### src/rtl/tt_pkg.sv
// Shared types and sizing for the truth-table sweep controller.
package tt_pkg;

    localparam int N_IN_DEF = 7;
    localparam int TT_W_DEF = 1 << N_IN_DEF;

    typedef enum logic [1:0] {
        ST_IDLE  = 2'd0,
        ST_DRIVE = 2'd1,
        ST_DRAIN = 2'd2,
        ST_DONE  = 2'd3
    } state_t;

    // Minterm index at the default input count.
    typedef logic [N_IN_DEF-1:0] minterm_t;

    function automatic int tt_width(input int n);
        return 1 << n;
    endfunction

endpackage

### src/rtl/tt_lat_pipe.sv
// Delay line carrying {valid, minterm index} alongside the function under test,
// so each FUT response is paired with the minterm that produced it.
module tt_lat_pipe #(
    parameter int W     = 7,
    parameter int DEPTH = 0
) (
    input  logic         clk,
    input  logic         rst_n,
    input  logic         flush,
    input  logic         in_valid,
    input  logic [W-1:0] in_index,
    output logic         out_valid,
    output logic [W-1:0] out_index
);

    generate
        if (DEPTH == 0) begin : g_pass
            // A combinational FUT answers in the same cycle: nothing to delay.
            logic unused_ctrl;
            assign unused_ctrl = ^{clk, rst_n, flush};
            assign out_valid   = in_valid;
            assign out_index   = in_index;
        end else begin : g_pipe
            for (genvar gi = 0; gi < DEPTH; gi++) begin : g_stage
                logic         v_reg;
                logic [W-1:0] i_reg;
                logic         v_in;
                logic [W-1:0] i_in;

                if (gi == 0) begin : g_head
                    assign v_in = in_valid;
                    assign i_in = in_index;
                end else begin : g_tail
                    assign v_in = g_stage[gi-1].v_reg;
                    assign i_in = g_stage[gi-1].i_reg;
                end

                always_ff @(posedge clk) begin
                    if (!rst_n || flush) begin
                        v_reg <= 1'b0;
                        i_reg <= '0;
                    end else begin
                        v_reg <= v_in;
                        i_reg <= i_in;
                    end
                end
            end
            assign out_valid = g_stage[DEPTH-1].v_reg;
            assign out_index = g_stage[DEPTH-1].i_reg;
        end
    endgenerate

endmodule

### src/rtl/tt_sweep_ctrl.sv
// Sweeps every minterm into a boolean network, captures its truth table,
// popcounts it and compares it against an expected table.
module tt_sweep_ctrl
    import tt_pkg::*;
#(
    parameter int  N_IN    = N_IN_DEF,
    parameter int  DUT_LAT = 0,
    localparam int TT_W    = tt_width(N_IN)
) (
    input  logic            clk,
    input  logic            rst_n,
    input  logic            start,
    input  logic            abort,
    input  logic [TT_W-1:0] tt_exp_i,
    input  logic            f_i,
    output logic [N_IN-1:0] x_o,
    output logic            busy,
    output logic            done,
    output logic [TT_W-1:0] tt_o,
    output logic            tt_valid,
    output logic [N_IN:0]   ones_o,
    output logic            match_o
);

    localparam logic [N_IN-1:0] X_LAST     = '1;
    localparam int              OW         = N_IN + 1;
    localparam int              CNT_W      = $clog2(DUT_LAT + 2);
    localparam int              DRAIN_LAST = (DUT_LAT > 0) ? DUT_LAT - 1 : 0;

    state_t            state;
    logic [CNT_W-1:0]  drain_cnt;
    logic              cap_valid;
    logic [N_IN-1:0]   cap_index;
    logic              cap_en;
    logic              finish;
    logic [TT_W-1:0]   tt_next;
    logic [N_IN:0]     ones_next;

    tt_lat_pipe #(
        .W     (N_IN),
        .DEPTH (DUT_LAT)
    ) u_pipe (
        .clk       (clk),
        .rst_n     (rst_n),
        .flush     (abort),
        .in_valid  (state == ST_DRIVE),
        .in_index  (x_o),
        .out_valid (cap_valid),
        .out_index (cap_index)
    );

    // The compare at completion must see the final sample captured on that same edge.
    always_comb begin
        cap_en    = cap_valid && !abort;
        tt_next   = tt_o;
        ones_next = ones_o;
        if (cap_en) begin
            tt_next[cap_index] = f_i;
            ones_next          = ones_o + OW'(f_i);
        end
        finish = !abort &&
                 (((state == ST_DRIVE) && (x_o == X_LAST) && (DUT_LAT == 0)) ||
                  ((state == ST_DRAIN) && (drain_cnt == CNT_W'(DRAIN_LAST))));
    end

    always_ff @(posedge clk) begin
        if (!rst_n) begin
            state     <= ST_IDLE;
            drain_cnt <= '0;
            x_o       <= '0;
            busy      <= 1'b0;
            done      <= 1'b0;
            tt_o      <= '0;
            tt_valid  <= 1'b0;
            ones_o    <= '0;
            match_o   <= 1'b0;
        end else begin
            done   <= 1'b0;
            tt_o   <= tt_next;
            ones_o <= ones_next;
            if (finish) begin
                state    <= ST_DONE;
                x_o      <= '0;
                busy     <= 1'b0;
                done     <= 1'b1;
                tt_valid <= 1'b1;
                match_o  <= (tt_next == tt_exp_i);
            end else begin
                case (state)
                    ST_IDLE: begin
                        if (start && !abort) begin
                            state    <= ST_DRIVE;
                            x_o      <= '0;
                            busy     <= 1'b1;
                            tt_o     <= '0;
                            ones_o   <= '0;
                            tt_valid <= 1'b0;
                            match_o  <= 1'b0;
                        end
                    end
                    ST_DRIVE: begin
                        if (abort) begin
                            state <= ST_IDLE;
                            x_o   <= '0;
                            busy  <= 1'b0;
                        end else if (x_o == X_LAST) begin
                            // Terminal minterm: leave DRIVE rather than wrap.
                            state     <= ST_DRAIN;
                            x_o       <= '0;
                            drain_cnt <= '0;
                        end else begin
                            x_o <= x_o + 1'b1;
                        end
                    end
                    ST_DRAIN: begin
                        if (abort) begin
                            state <= ST_IDLE;
                            busy  <= 1'b0;
                        end else begin
                            drain_cnt <= drain_cnt + 1'b1;
                        end
                    end
                    ST_DONE: state <= ST_IDLE;
                    default: state <= ST_IDLE;
                endcase
            end
        end
    end

endmodule

### config.mk
export PLATFORM = ihp-sg13g2
export DESIGN_NAME = tt_sweep_ctrl
export DESIGN_NICKNAME = d
export VERILOG_FILES = /design/src/rtl/tt_pkg.sv /design/src/rtl/tt_lat_pipe.sv /design/src/rtl/tt_sweep_ctrl.sv
export SDC_FILE = /design/constraint.sdc
export NUM_CORES = 1
export LEC_CHECK = 0
export BUFFER_PORTS_ARGS = -buffer_cell sg13g2_buf_2
export CORE_MARGIN = 24
export CORE_UTILIZATION = 45
export CTS_CLUSTER_SIZE = 5
export DETAILED_ROUTE_END_ITERATION = 7
export PLACE_DENSITY = 0.74
export SYNTH_ARGS = -nofsm -noshare
export SYNTH_HDL_FRONTEND = slang
export SYNTH_SLANG_ARGS = --single-unit
### constraint.sdc
create_clock -name clk -period 2.2 [get_ports clk]
set_input_delay 0.33 -clock clk [delete_from_list [all_inputs] [get_ports clk]]
set_output_delay 0.33 -clock clk [all_outputs]
set_load 0.1 [all_outputs]
### Word level (Yosys, flattened, before mapping)

Cells that the tools add are included.

* register bits: 150
* output and inout bits: 147
* word-level logic and storage cells: 84

* muxes and demuxes: 33
* $add $sub $neg: 3
* bitwise gates (word level): 3
* eq/ne operators: 13
* reductions and logical operators: 21
* magnitude comparators: 2

Operator list (number)
* 128-bit 2-to-1 mux: 4
* 128-bit bitwise mux: 1
* 128-bit equality test: 1
* 8-bit 2-to-1 mux: 4
* 7-bit 2-to-1 mux: 3
* 7-bit case mux with 2 select lines: 1
* 1-bit 2-to-1 mux: 11
* 2-bit 2-to-1 mux: 5
* 2-bit nonzero test: 5
* 8-bit by 1-bit adder with 8-bit output: 1
* 7-bit by 8-bit less-than comparator with 1-bit output (second input constant): 1
* 2-bit case mux with 4 select lines: 1
* 7-bit by 1-bit adder with 7-bit output (second input constant): 1
* 1-bit demux with 7-bit select: 1
* 7-bit equality test (second input constant): 1
* 7-bit by 1-bit >= comparator with 1-bit output (second input constant): 1
* 1-bit logical AND: 6
* 2-bit != test (second input constant): 3
* 3-bit != test (second input constant): 2
* 3-bit AND reduction: 2
* 5-bit AND reduction: 1
* 2-bit equality test (second input constant): 2
* 2-bit by 1-bit != test with 1-bit output (second input constant): 2
* 4-bit by 2-bit != test with 1-bit output (second input constant): 1
* 9 further kinds: 14

### Logic depth before layout (Yosys ltp)

Gate-level depths: netlist of run 1.

* depth after elaboration: 9
* gate-level depth with buffers: 13
* mapped depth without buffers: 9

### Modules after synthesis

Synthesis of run 1 repeated with hierarchy kept, for this count alone.

* cell total of the unflattened synthesis: 1116
* area total of the unflattened synthesis: 17263.5 um2

By module, submodules not included
* tt_sweep_ctrl: sequential area each 7348.3 um2, cells each 1108, times used 1, area each 17205.5 um2
* tt_lat_pipe: sequential area each 0.0 um2, cells each 8, times used 1, area each 58.1 um2

### Least setup slack after synthesis of run 1

OpenSTA, ideal clock, no wires.

* path kind: reg2reg
* start point: register x_o[5]
* end point: register match_o
* data required time: 2.071 ns
* setup slack: 0.078 ns
* buffers on the path: 3
* arrival: 1.993 ns
* cell stages (with the launch flop): 13
* path through: dfrbpq_1 buf_2 buf_4 nand4_1 buf_1 nor4_1 mux2_1 xnor2_1 nand4_1 or4_1 nor4_1 nand4_1 o21ai_1

* cells in the longest elaborated chain, start to end: 8
* elaborated cells between the ends (all ways): 16
* those cells by class: 2 x order compare; 2 x eq/ne; 5 x mux; 7 x reduce/logical

RTL lines
* from (decl): line tt_sweep_ctrl.sv:16 `output logic [N_IN-1:0] x_o,`
* from (signal assigned): line tt_sweep_ctrl.sv:112 `x_o <= x_o + 1'b1;`
* 7-bit by 8-bit less-than comparator with 1-bit output (not written as such) / 7-bit by 1-bit >= comparator with 1-bit output (equally long branches): line tt_sweep_ctrl.sv:58 `tt_next[cap_index] = f_i;`
* 1-bit logical AND (not written as such): line tt_sweep_ctrl.sv:58
* 1-bit 2-to-1 mux (not written as such): line tt_sweep_ctrl.sv:58
* 1-bit demux with 7-bit select: line tt_sweep_ctrl.sv:58
* 128-bit bitwise mux: line tt_sweep_ctrl.sv:58
* 128-bit 2-to-1 mux: line tt_sweep_ctrl.sv:57 `if (cap_en) begin`
* 128-bit equality test: line tt_sweep_ctrl.sv:87 `match_o <= (tt_next == tt_exp_i);`
* 1-bit 2-to-1 mux: line tt_sweep_ctrl.sv:81 `if (finish) begin`
* to (signal assigned): line tt_sweep_ctrl.sv:87
* to (decl): line tt_sweep_ctrl.sv:22 `output logic match_o`

Several ways; a longest one is shown, not always the timed one.
A chain may end at the register's enable or synchronous reset.

### Worst setup path in the final report of run 1

* start point: register x_o[6]
* end point: register match_o

The elaborated chain is that of the path after synthesis.

==> results of run 1 <==
power groups by stage:
stage	clock, W	sequential, W	combinational [W]
CTS	0.00319	0.00370	0.000348
global route	0.00333	0.00370	0.000394
finish	0.00320	0.00370	0.000366
floorplan	0	0.00374	0.000158
global placement	0	0.00373	0.000338
detailed placement	0	0.00373	0.000342
Yosys cell counts (all sizes together), types with 6 or more instances:
| cell type | number |
|---|---|
| nor2 | 73 |
| nand2b | 11 |
| nand4 | 28 |
| and2 | 58 |
| a21oi | 135 |
| nand2 | 84 |
| and3 | 37 |
| xnor2 | 23 |
| or2 | 13 |
| buf | 90 |
| mux2 | 42 |
| nor2b | 20 |
| o21ai | 87 |
| and4 | 7 |
| nor4 | 34 |
| xor2 | 13 |
| nand3 | 109 |
| a22oi | 38 |
| nor3 | 13 |
| or4 | 6 |
| dfrbpq | 150 |
| a21o | 33 |
| inv | 55 |
final cells by class:
type,count,area share (%)
inverters,55,1.19
flip-flops and latches,150,29.3
clock inverters,10,0.216
multi-input cells,870,35.4
repair buffers,676,23.6
tie cells,150,4.33
clock buffers,49,5.98
layer usage:
metal   global-route usage (%)  up-vias  wire [um]
Metal5                  0.0701        -        228
Metal4                    1.61       13       6360
Metal3                    22.1      772      28700
Metal2                    33.8     5474      29800
Metal1                       -     5683          -
per-stage QoR:
stage / util [%] / hold WS [ns] / cells / TNS, ns
after floorplan: - / 0.246 / 1315 / 0
after global placement: 61.2 / 0.256 / 1862 / -0.371
after detailed placement: 61.2 / 0.263 / 1862 / -0.427
after CTS: 66.0 / 0.104 / 1942 / -0.0682
after global routing: 66.5 / 0.105 / 1960 / -0.275
final: 66.5 / 0.133 / 1960 / -0.217
logic make-up after synthesis:
logic type      after synthesis  synth area share (%)
compound gates              294                  16.5
xor+xnor                     36                  3.01
mux                          42                  4.38
other cells                   1                0.0418
simple gates                498                  26.9
flops                       150                  42.3
buf+inv                     145                  6.92
cells in the final DEF (no fill, tap or decap), types with 33 or more instances in the layout:
| master | netlist | layout |
|---|---|---|
| o21ai_1 | 87 | 87 |
| nand3_1 | 109 | 109 |
| buf_8 | 7 | 47 |
| buf_1 | 47 | 293 |
| a21oi_1 | 135 | 131 |
| inv_1 | 55 | 65 |
| buf_2 | 23 | 347 |
| and3_1 | 37 | 36 |
| dfrbpq_1 | 150 | 141 |
| and2_1 | 58 | 58 |
| nor2_1 | 69 | 65 |
| a22oi_1 | 38 | 38 |
| tiehi | 1 | 150 |
| a21o_1 | 33 | 33 |
| mux2_1 | 42 | 42 |
| nand2_1 | 82 | 82 |
state kept, by name (all words and copies together) (netlist names):
register,count
tt_o,128
ones_o,8
x_o,7
state,2
busy,1
done,1
drain_cnt,1
match_o,1
tt_valid,1
worst max path at each step:
stage                                     start              endpoint  slack [ns]  cells past startpoint
after floorplan             x_o[5]$_SDFFE_PP0P_  match_o$_SDFFE_PN0P_        0.08                     12
after global placement                    abort  match_o$_SDFFE_PN0P_       -0.37                     13
after detailed placement                  abort  match_o$_SDFFE_PN0P_       -0.43                     13
after CTS                 state[0]$_SDFFE_PN0P_  match_o$_SDFFE_PN0P_       -0.07                     12
after global routing      state[0]$_SDFFE_PN0P_  match_o$_SDFFE_PN0P_       -0.27                     11
final                       x_o[6]$_SDFFE_PP0P_  match_o$_SDFFE_PN0P_       -0.22                     12
worst max-delay path: stages (launching register included):
cell and delay [ns]:
dfrbpq_2 0.21, buf_8 0.09, and4_1 0.17, nand4_1 0.21, buf_4 0.14, mux2_1 0.15
and2_1 0.10, nor4_2 0.16, buf_2 0.13, nand4_1 0.33, nor4_2 0.25, nand4_1 0.19
o21ai_1 0.13
timing repair:
action,in CTS,in global routing
gates resized for setup,26,5
gates cloned,0,0
setup buffers,21,18
endpoints found under the setup margin,1,1
pin swaps,15,15
==> metrics.yaml, run 1 <==
status: "finished with violations"
violations: "fanout limit, setup timing"
fin_worst_skew_ns: 0.00651
hold_path_depth: 3
multi_input_area_sq_um: 8910
drive_gt1_share_pct: 24.3
dp_hpwl_um: 54000
cts_buffers: 49
yosys.area.top_type_share_pct: 42.3
synth_top_area_cell: "dfrbpq_1"
reg2reg_depth: 12
diodes: 0
rsz0062_at_grt: "true"
area_delta_synth_final_pct: 44.7
vias: 11900
hp-start: "rst_n"
synthDistinctLibCells: 36
synthCells: 1166
grt.total_usage_pct: 14.1
setup_ws_ns: -0.217
hold_path_end: "drain_cnt$_SDFFE_PN0P_"
power.density_nw_per_um2: 289
cts_max_level: 5
p_int_w: 0.00600
die_h_um: 245
seqPwrFrac_pct: 51.0
fin_crit_sh_pct: 110
antenna_found_initial: 0
syn_area_per_cell_sq_um: 14.9
sw_frac_of_total_pct: 17.3
fanout_violations: 1
crit_path_max_fanout: 8
hold_class: "in -> reg"
path_clk_slew_ns: 0.03
synth_area_leaders: "dfrbpq_1, a21oi_1, nand3_1, o21ai_1, mux2_1"
grt_max_degree: 17
reg2reg_from: "x_o[6]$_SDFFE_PP0P_"
cts_root_buf: "buf_8"
cts_sinks: 150
power.leakage_nw: 953
start_kind: "flip-flop"
finalSetupViolCount: 1
fin_crit_ns: 2.42
crit_type: "reg -> reg"
num_tap_cells: 0
core-area_sq_um: 37800
max_slew_margin_pct: 84.4
finalWirelength_um: 65100
critPathCaptureType: "flip-flop"
yosysSeqAreaShare_pct: 42.3
cts_buffer_depth: 3
grt_pass1_vias: 11700
layout.nets: 2085
grt_pass1_wl_um: 91300
crit_required_ns: 2.43
power_switching_w: 0.00126
r2r_slack_ns: -0.22
gp_routability_congestion: 0.590
start_util_pct: 45.9
port-buffer-count: 279
pwr-share-clk_pct: 44.0
drc: 0
cts_tree: "done"
max_freq_mhz: 414
yosys_most_used_dff: "dfrbpq_1"
p_comb_share_pct: 5.0
via_per_inst: 6.09
regArea_sq_um: 7360
fillCellCount: 1964
tightest_slew_ns: 0.392
placementRows: 51
worstPathArrival_ns: 2.65
r2r_end: "match_o$_SDFFE_PN0P_"
die-area_sq_um: 59800
drv_cap: 0
insertion_delay_ns: 0.37
peakVddDrop_v: 0.00651
final_area_sq_um: 25100
yosysWarnings: 1
maxSlewViolCount: 0
syn-cell-area_sq_um: 17400
dpl-instance-area_sq_um: 23200
grt-ovfl-total: 0
drt_first_iter_violations: 1076
total_power_w: 0.00726
post-place-ws_ns: -0.427
hold_viol_final: 0
drt-pass1-iter-count: 5
wl_per_cell_um: 33.2
fp.dieW_um: 245
ys_seq_elements: 150
ant_nets: 0
io_pins: 280
ctsHoldBuffers: 0
(Power assumes the default switching activity.)
==> inputs of run 2 (changes only) <==
--- a/config.mk
+++ b/config.mk
@@ -11,6 +11,7 @@
 export CTS_CLUSTER_SIZE = 5
 export DETAILED_ROUTE_END_ITERATION = 7
 export PLACE_DENSITY = 0.74
+export SKIP_LAST_GASP = 1
 export SYNTH_ARGS = -nofsm -noshare
 export SYNTH_HDL_FRONTEND = slang
 export SYNTH_SLANG_ARGS = --single-unit
==> run 2 against run 1 <==
Compared with the run above:
- the flow still finishes with violations (fanout limit, setup timing)
- hold slack got worse by 0.00058 ns
- clock-buffer cell count did not move
- combinational power hardly changed
- power hardly changed
- largest power group unchanged
==> metrics.yaml, run 2 (synthesis results as in run 1) <==
antenna_found_initial: 0  # unchanged
drc: 0  # unchanged
hp-start: "rst_n"  # unchanged
reg2reg_depth: 13  # was 12
wl_per_cell_um: 33.2  # about the same
violations: "fanout limit, setup timing"  # unchanged
finalWirelength_um: 65100  # about the same
mostFrequentLayoutCells: "buf_2, buf_1, tiehi, dfrbpq_1, a21oi_1"  # unchanged
cts_max_level: 5  # unchanged
cp_slowest_cell: "nand4_1"  # unchanged
hold_path_depth: 3  # unchanged
hold_path_end: "drain_cnt$_SDFFE_PN0P_"  # unchanged
multi_input_area_sq_um: 8910  # unchanged
maxSlewViolCount: 0  # unchanged
start_kind: "flip-flop"  # unchanged
crit_path_max_fanout: 8  # unchanged
final_common_cell: "buf_2"  # unchanged
cts_buffer_depth: 3  # unchanged
post-place-ws_ns: -0.427  # unchanged
worstPathArrival_ns: 2.65  # about the same
num_tap_cells: 0  # unchanged
setup_ws_ns: -0.217  # about the same
fin_crit_sh_pct: 110  # about the same
largest_reg_flops: 128  # unchanged
power.leakage_nw: 953  # about the same
drt-pass1-iter-count: 4  # was 5
fanout_violations: 1  # unchanged
power.density_nw_per_um2: 289  # about the same
finalSetupViolCount: 1  # unchanged
final_area_sq_um: 25100  # unchanged
setup_tns_ns: -0.217  # about the same
grt_pass1_vias: 11700  # unchanged
drv_cap: 0  # unchanged
fp.dieW_um: 245  # unchanged
grt.total_usage_pct: 14.1  # unchanged
peakVddDrop_v: 0.00653  # was 0.00651 V
fillCellCount: 1964  # unchanged
die-area_sq_um: 59800  # unchanged
cts_tree: "done"  # unchanged
cts_sinks: 150  # unchanged
placementRows: 51  # unchanged
r2r_slack_ns: -0.22  # about the same
dp_hpwl_um: 54000  # unchanged
ctsHoldBuffers: 0  # unchanged
ant_nets: 0  # unchanged
crit_required_ns: 2.43  # about the same
rsz0062_at_grt: "true"  # unchanged
dpl-instance-area_sq_um: 23200  # unchanged
gp_routability_congestion: 0.590  # unchanged
reg_top3: "tt_o (128), ones_o (8), x_o (7)"  # unchanged
max_freq_mhz: 414  # about the same
core-area_sq_um: 37800  # unchanged
area_delta_synth_final_pct: 44.7  # unchanged
io_pins: 280  # unchanged
hold_class: "in -> reg"  # unchanged
drive_gt1_share_pct: 24.3  # unchanged
critPathCaptureType: "flip-flop"  # unchanged
grt-ovfl-total: 0  # unchanged
status: "finished with violations"  # unchanged
largest_register: "tt_o"  # unchanged
insertion_delay_ns: 0.38  # was 0.37 ns
max_slew_margin_pct: 84.7  # was 84.4%
drt_first_iter_violations: 1085  # was 1076
diodes: 0  # unchanged
vias: 11900  # about the same
die_h_um: 245  # unchanged
crit_type: "reg -> reg"  # unchanged
hold_viol_final: 0  # unchanged
fin_worst_skew_ns: 0.00688  # was 0.00651 ns
path_cells: "buf_8, nor2_2, buf_1, nand3_1, buf_4, o21ai_1, a21oi_2, nor4_2, buf_2, nand4_1, nor4_2, nand4_1, o21ai_1"  # was buf_8, and4_1, nand4_1, buf_4, mux2_1, and2_1, nor4_2, buf_2, nand4_1, nor4_2, nand4_1, o21ai_1
layout.nets: 2085  # unchanged
cts_buffers: 49  # unchanged
cts_root_buf: "buf_8"  # unchanged
r2r_end: "match_o$_SDFFE_PN0P_"  # unchanged
path_clk_slew_ns: 0.03  # about the same
grt_max_degree: 17  # unchanged
via_per_inst: 6.07  # was 6.09
slowest_delay_ns: 0.32  # was 0.33 ns
port-buffer-count: 279  # unchanged
start_util_pct: 45.9  # unchanged
regArea_sq_um: 7360  # unchanged
fin_crit_ns: 2.42  # about the same
reg2reg_from: "x_o[6]$_SDFFE_PP0P_"  # unchanged
tightest_slew_ns: 0.383  # was 0.392 ns
grt_pass1_wl_um: 91300  # unchanged
==> run 2: cell counts in the layout (fill, tap and decap cells not counted) <==
No cell type changed its count.
==> run 2: how the worst max path moves through the flow <==
stage                               start              endpoint  slack (ns)  cells past startpoint
finish                x_o[6]$_SDFFE_PP0P_  match_o$_SDFFE_PN0P_       -0.22                     13
global route        state[0]$_SDFFE_PN0P_  match_o$_SDFFE_PN0P_       -0.27                     11
CTS                 state[0]$_SDFFE_PN0P_  match_o$_SDFFE_PN0P_       -0.07                     12
detailed placement                  abort  match_o$_SDFFE_PN0P_       -0.43                     13
global placement                    abort  match_o$_SDFFE_PN0P_       -0.37                     13
floorplan             x_o[5]$_SDFFE_PP0P_  match_o$_SDFFE_PN0P_        0.08                     12
==> run 2: through the flow <==
| stage | power [W] | hold slack (ns) | cells | utilization (%) |
|---|---|---|---|---|
| global placement | 0.00407 | 0.256 | 1862 | 61.2 |
| detailed placement | 0.00407 | 0.263 | 1862 | 61.2 |
| finish | 0.00727 | 0.133 | 1960 | 66.5 |
| floorplan | 0.00390 | 0.246 | 1315 | - |
| CTS | 0.00724 | 0.104 | 1942 | 66.0 |
| global route | 0.00742 | 0.105 | 1960 | 66.5 |
==> run 2: area by class of cell <==
| type | instances | share of cell area [%] |
|---|---|---|
| multi-input combinational | 870 | 35.4 |
| sequential | 150 | 29.3 |
| timing repair buffer | 676 | 23.6 |
| clock buffer | 49 | 5.98 |
| tie | 150 | 4.33 |
| inverter | 55 | 1.19 |
| clock inverter | 10 | 0.216 |
==> run 2: critical path, delay by kind of cell (launching register included) <==
family | cells | cell delay [ns]
AO/OA/AOI/OAI | 3 | 0.42
buffers and inverters | 4 | 0.45
flip-flops | 1 | 0.20
AND/OR/NAND/NOR | 6 | 1.18
==> run 2: repair_timing <==
action,in CTS,in global routing
pin swaps,15,14
gates resized for setup,26,5
endpoints found under the hold margin,0,0
setup endpoints to repair,1,1
setup buffers,21,18
==> run 2: metal layers <==
metal | wire (um) | vias to the layer above | global-route usage [%]
Metal4 | 6100 | 12 | 1.61
Metal5 | 112 | - | 0.0701
Metal3 | 28800 | 745 | 22.1
Metal2 | 30100 | 5452 | 33.8
Metal1 | - | 5684 | -
==> run 2: report_power, final <==
group	total (W)	switching (W)	internal, W
Clock	0.00320	0.00103	0.00217
Combinational	0.000366	0.000231	0.000135
Sequential	0.00370	0.00000222	0.00370
Total	0.00727	0.00126	0.00600
==> inputs of run 3 (changes only) <==
--- a/config.mk
+++ b/config.mk
@@ -10,6 +10,7 @@
 export CORE_UTILIZATION = 45
 export CTS_CLUSTER_SIZE = 5
 export DETAILED_ROUTE_END_ITERATION = 7
+export GPL_TIMING_DRIVEN = 0
 export PLACE_DENSITY = 0.74
 export SKIP_LAST_GASP = 1
 export SYNTH_ARGS = -nofsm -noshare
==> run 3 against run 2 <==
Compared with the run above:
- the run still ends with fanout limit, setup timing unresolved
- clock-buffer cell count unchanged
- routed wire length is 14% higher
- largest power group unchanged
- clock power about the same
- largest cell class unchanged
- cell area down 1.6%
- via count rose by 3.5%
- first-iteration DRC count is 38% higher
- register-to-register slack got worse by 0.05 ns
- critical endpoint unchanged
==> metrics.yaml, run 3 (synthesis results as in run 1) <==
status: "finished with violations"  # unchanged
violations: "fanout limit, setup timing"  # unchanged
cts_sinks: 150  # unchanged
fin_worst_skew_ns: 0.00590  # was 0.00688 ns
path_clk_slew_ns: 0.03  # about the same
ant_nets: 0  # unchanged
drt-pass1-iter-count: 5  # was 4
critPathCaptureType: "flip-flop"  # unchanged
power_switching_w: 0.00132  # was 0.00126 W
fanout_violations: 1  # unchanged
crit_required_ns: 2.44  # was 2.43 ns
seqPwrFrac_pct: 50.4  # was 50.9%
regArea_sq_um: 7360  # about the same
peakVddDrop_v: 0.0136  # was 0.00653 V
fin_util_pct: 65.4  # was 66.5%
area_delta_synth_final_pct: 42.4  # was 44.7%
via_per_inst: 6.74  # was 6.07
sw_frac_of_total_pct: 18.0  # was 17.4%
p_int_w: 0.00601  # was 0.00600 W
wl_per_cell_um: 40.6  # was 33.2 um
p_comb_share_pct: 5.7  # was 5.0%
max_freq_mhz: 406  # was 414 MHz
hold_class: "in -> reg"  # unchanged
port-buffer-count: 278  # was 279
fillCellCount: 1922  # was 1964
maxSlewViolCount: 0  # unchanged
hold_viol_final: 0  # unchanged
placementRows: 51  # unchanged
wl_metal2_um: 31200  # was 30100 um
fin_crit_sh_pct: 112  # was 110%
core-area_sq_um: 37800  # unchanged
reg_top3: "tt_o (128), ones_o (8), x_o (7)"  # unchanged
fin_crit_ns: 2.46  # was 2.42 ns
die-area_sq_um: 59800  # unchanged
r2r_slack_ns: -0.26  # was -0.22 ns
grt.total_usage_pct: 15.8  # was 14.1%
power.density_nw_per_um2: 296  # was 289 nW/um^2
final_common_cell: "buf_2"  # unchanged
grt_max_degree: 17  # unchanged
cts_root_buf: "buf_8"  # unchanged
endpoint: "match_o$_SDFFE_PN0P_"  # unchanged
grt-ovfl-total: 0  # unchanged
metal4_length_um: 10500  # was 6100 um
pwr-share-clk_pct: 43.9  # was 44.0%
final_area_sq_um: 24700  # was 25100 sq um
die_h_um: 245  # unchanged
grt_pass1_vias: 11300  # was 11700
diodes: 0  # unchanged
cts_tree: "done"  # unchanged
io_pins: 280  # unchanged
hp-start: "rst_n"  # unchanged
largest_reg_flops: 128  # unchanged
drive_gt1_share_pct: 27.4  # was 24.3%
rsz0062_at_grt: "true"  # unchanged
tightest_slew_ns: 0.443  # was 0.383 ns
grt_pass1_wl_um: 99000  # was 91300 um
reg2reg_from: "state[0]$_SDFFE_PN0P_"  # was x_o[6]$_SDFFE_PP0P_
start_kind: "flip-flop"  # unchanged
dp_hpwl_um: 57300  # was 54000 um
max_slew_margin_pct: 82.3  # was 84.7%
dr_wl_metal3_um: 31200  # was 28800 um
crit_path_start: "state[0]$_SDFFE_PN0P_"  # was x_o[6]$_SDFFE_PP0P_
whs_ns: 0.131  # was 0.133 ns
drv_cap: 0  # unchanged
cts_max_level: 5  # unchanged
mostFrequentLayoutCells: "buf_2, buf_1, tiehi, dfrbpq_1, a21oi_1"  # unchanged
cts_buffers: 49  # unchanged
crit_type: "reg -> reg"  # unchanged
post-place-ws_ns: -1.02  # was -0.427 ns
crit_path_max_fanout: 3  # was 8
largest_register: "tt_o"  # unchanged
start_util_pct: 45.9  # unchanged
worstPathArrival_ns: 2.70  # was 2.65 ns
vias: 12300  # was 11900
finalWirelength_um: 74200  # was 65100 um
drt_first_iter_violations: 1494  # was 1085
antenna_found_initial: 0  # unchanged
multi_input_area_sq_um: 9060  # was 8910 sq um
power.leakage_nw: 995  # was 953 nW
cts_buffer_depth: 3  # unchanged
r2r_end: "match_o$_SDFFE_PN0P_"  # unchanged
insertion_delay_ns: 0.38  # about the same
reg2reg_depth: 14  # was 13
dpl-instance-area_sq_um: 21500  # was 23200 sq um
num_tap_cells: 0  # unchanged
layout.nets: 1952  # was 2085
fp.dieW_um: 245  # unchanged
setup_ws_ns: -0.263  # was -0.217 ns
finalSetupViolCount: 1  # unchanged
gp_routability_congestion: 0.575  # was 0.590
drc: 0  # unchanged
[run 3: layout make-up]
class                      count  area share [%]
buffer                        84            3.74
inverter                      55            1.22
clock inverter                10           0.220
tie                          150            4.40
sequential                   150            29.8
multi-input combinational    870            36.6
timing repair buffer         459            18.0
clock buffer                  49            6.08
[run 3: how the worst min path moves through the flow]
stage,end,cells past startpoint
after global placement,drain_cnt$_SDFFE_PN0P_,2
after CTS,drain_cnt$_SDFFE_PN0P_,3
after detailed placement,drain_cnt$_SDFFE_PN0P_,2
final,drain_cnt$_SDFFE_PN0P_,3
after global routing,drain_cnt$_SDFFE_PN0P_,3
after floorplan,drain_cnt$_SDFFE_PN0P_,2
[run 3: critical path, stage by stage (launching register included)]
cell	delay, ns
dfrbpq_2	0.19
buf_8	0.07
nor2b_2	0.13
buf_1	0.10
buf_1	0.10
nand4_1	0.15
buf_2	0.15
buf_8	0.09
o21ai_1	0.15
a21o_1	0.15
and4_1	0.19
nand4_1	0.27
nor4_2	0.19
nand4_1	0.24
o21ai_1	0.13
[run 3: layer usage]
| metal | up-vias | share of wire [%] | track usage [%] |
|---|---|---|---|
| Metal1 | 5412 | - | - |
| Metal2 | 5603 | 42 | 36.1 |
| Metal3 | 1171 | 42 | 24.3 |
| Metal5 | - | 1.7 | 0.368 |
| Metal4 | 127 | 14 | 4.01 |
[run 3: through the flow]
stage | std cells | TNS, ns | total power [W]
6_report | 1827 | -0.263 | 0.00734
5_1_grt | 1827 | -0.559 | 0.00748
4_1_cts | 1799 | -0.109 | 0.00727
3_5_place_dp | 1665 | -1.02 | 0.00411
3_3_place_gp | 1593 | -0.752 | 0.00408
2_1_floorplan | 1315 | 0 | 0.00390
[run 3: power by group through the flow]
stage | clock [W] | sequential, W | combinational, W
floorplan | 0 | 0.00374 | 0.000158
global placement | 0 | 0.00373 | 0.000346
detailed placement | 0 | 0.00373 | 0.000374
CTS | 0.00319 | 0.00370 | 0.000388
global route | 0.00334 | 0.00370 | 0.000439
finish | 0.00322 | 0.00370 | 0.000418
[run 3: timing repair]
| action | CTS | global route |
|---|---|---|
| pin swaps | 64 | 30 |
| resized for setup | 152 | 17 |
| setup buffers | 81 | 29 |
| hold buffers | 0 | 0 |
| endpoints found under the setup margin | 1 | 2 |
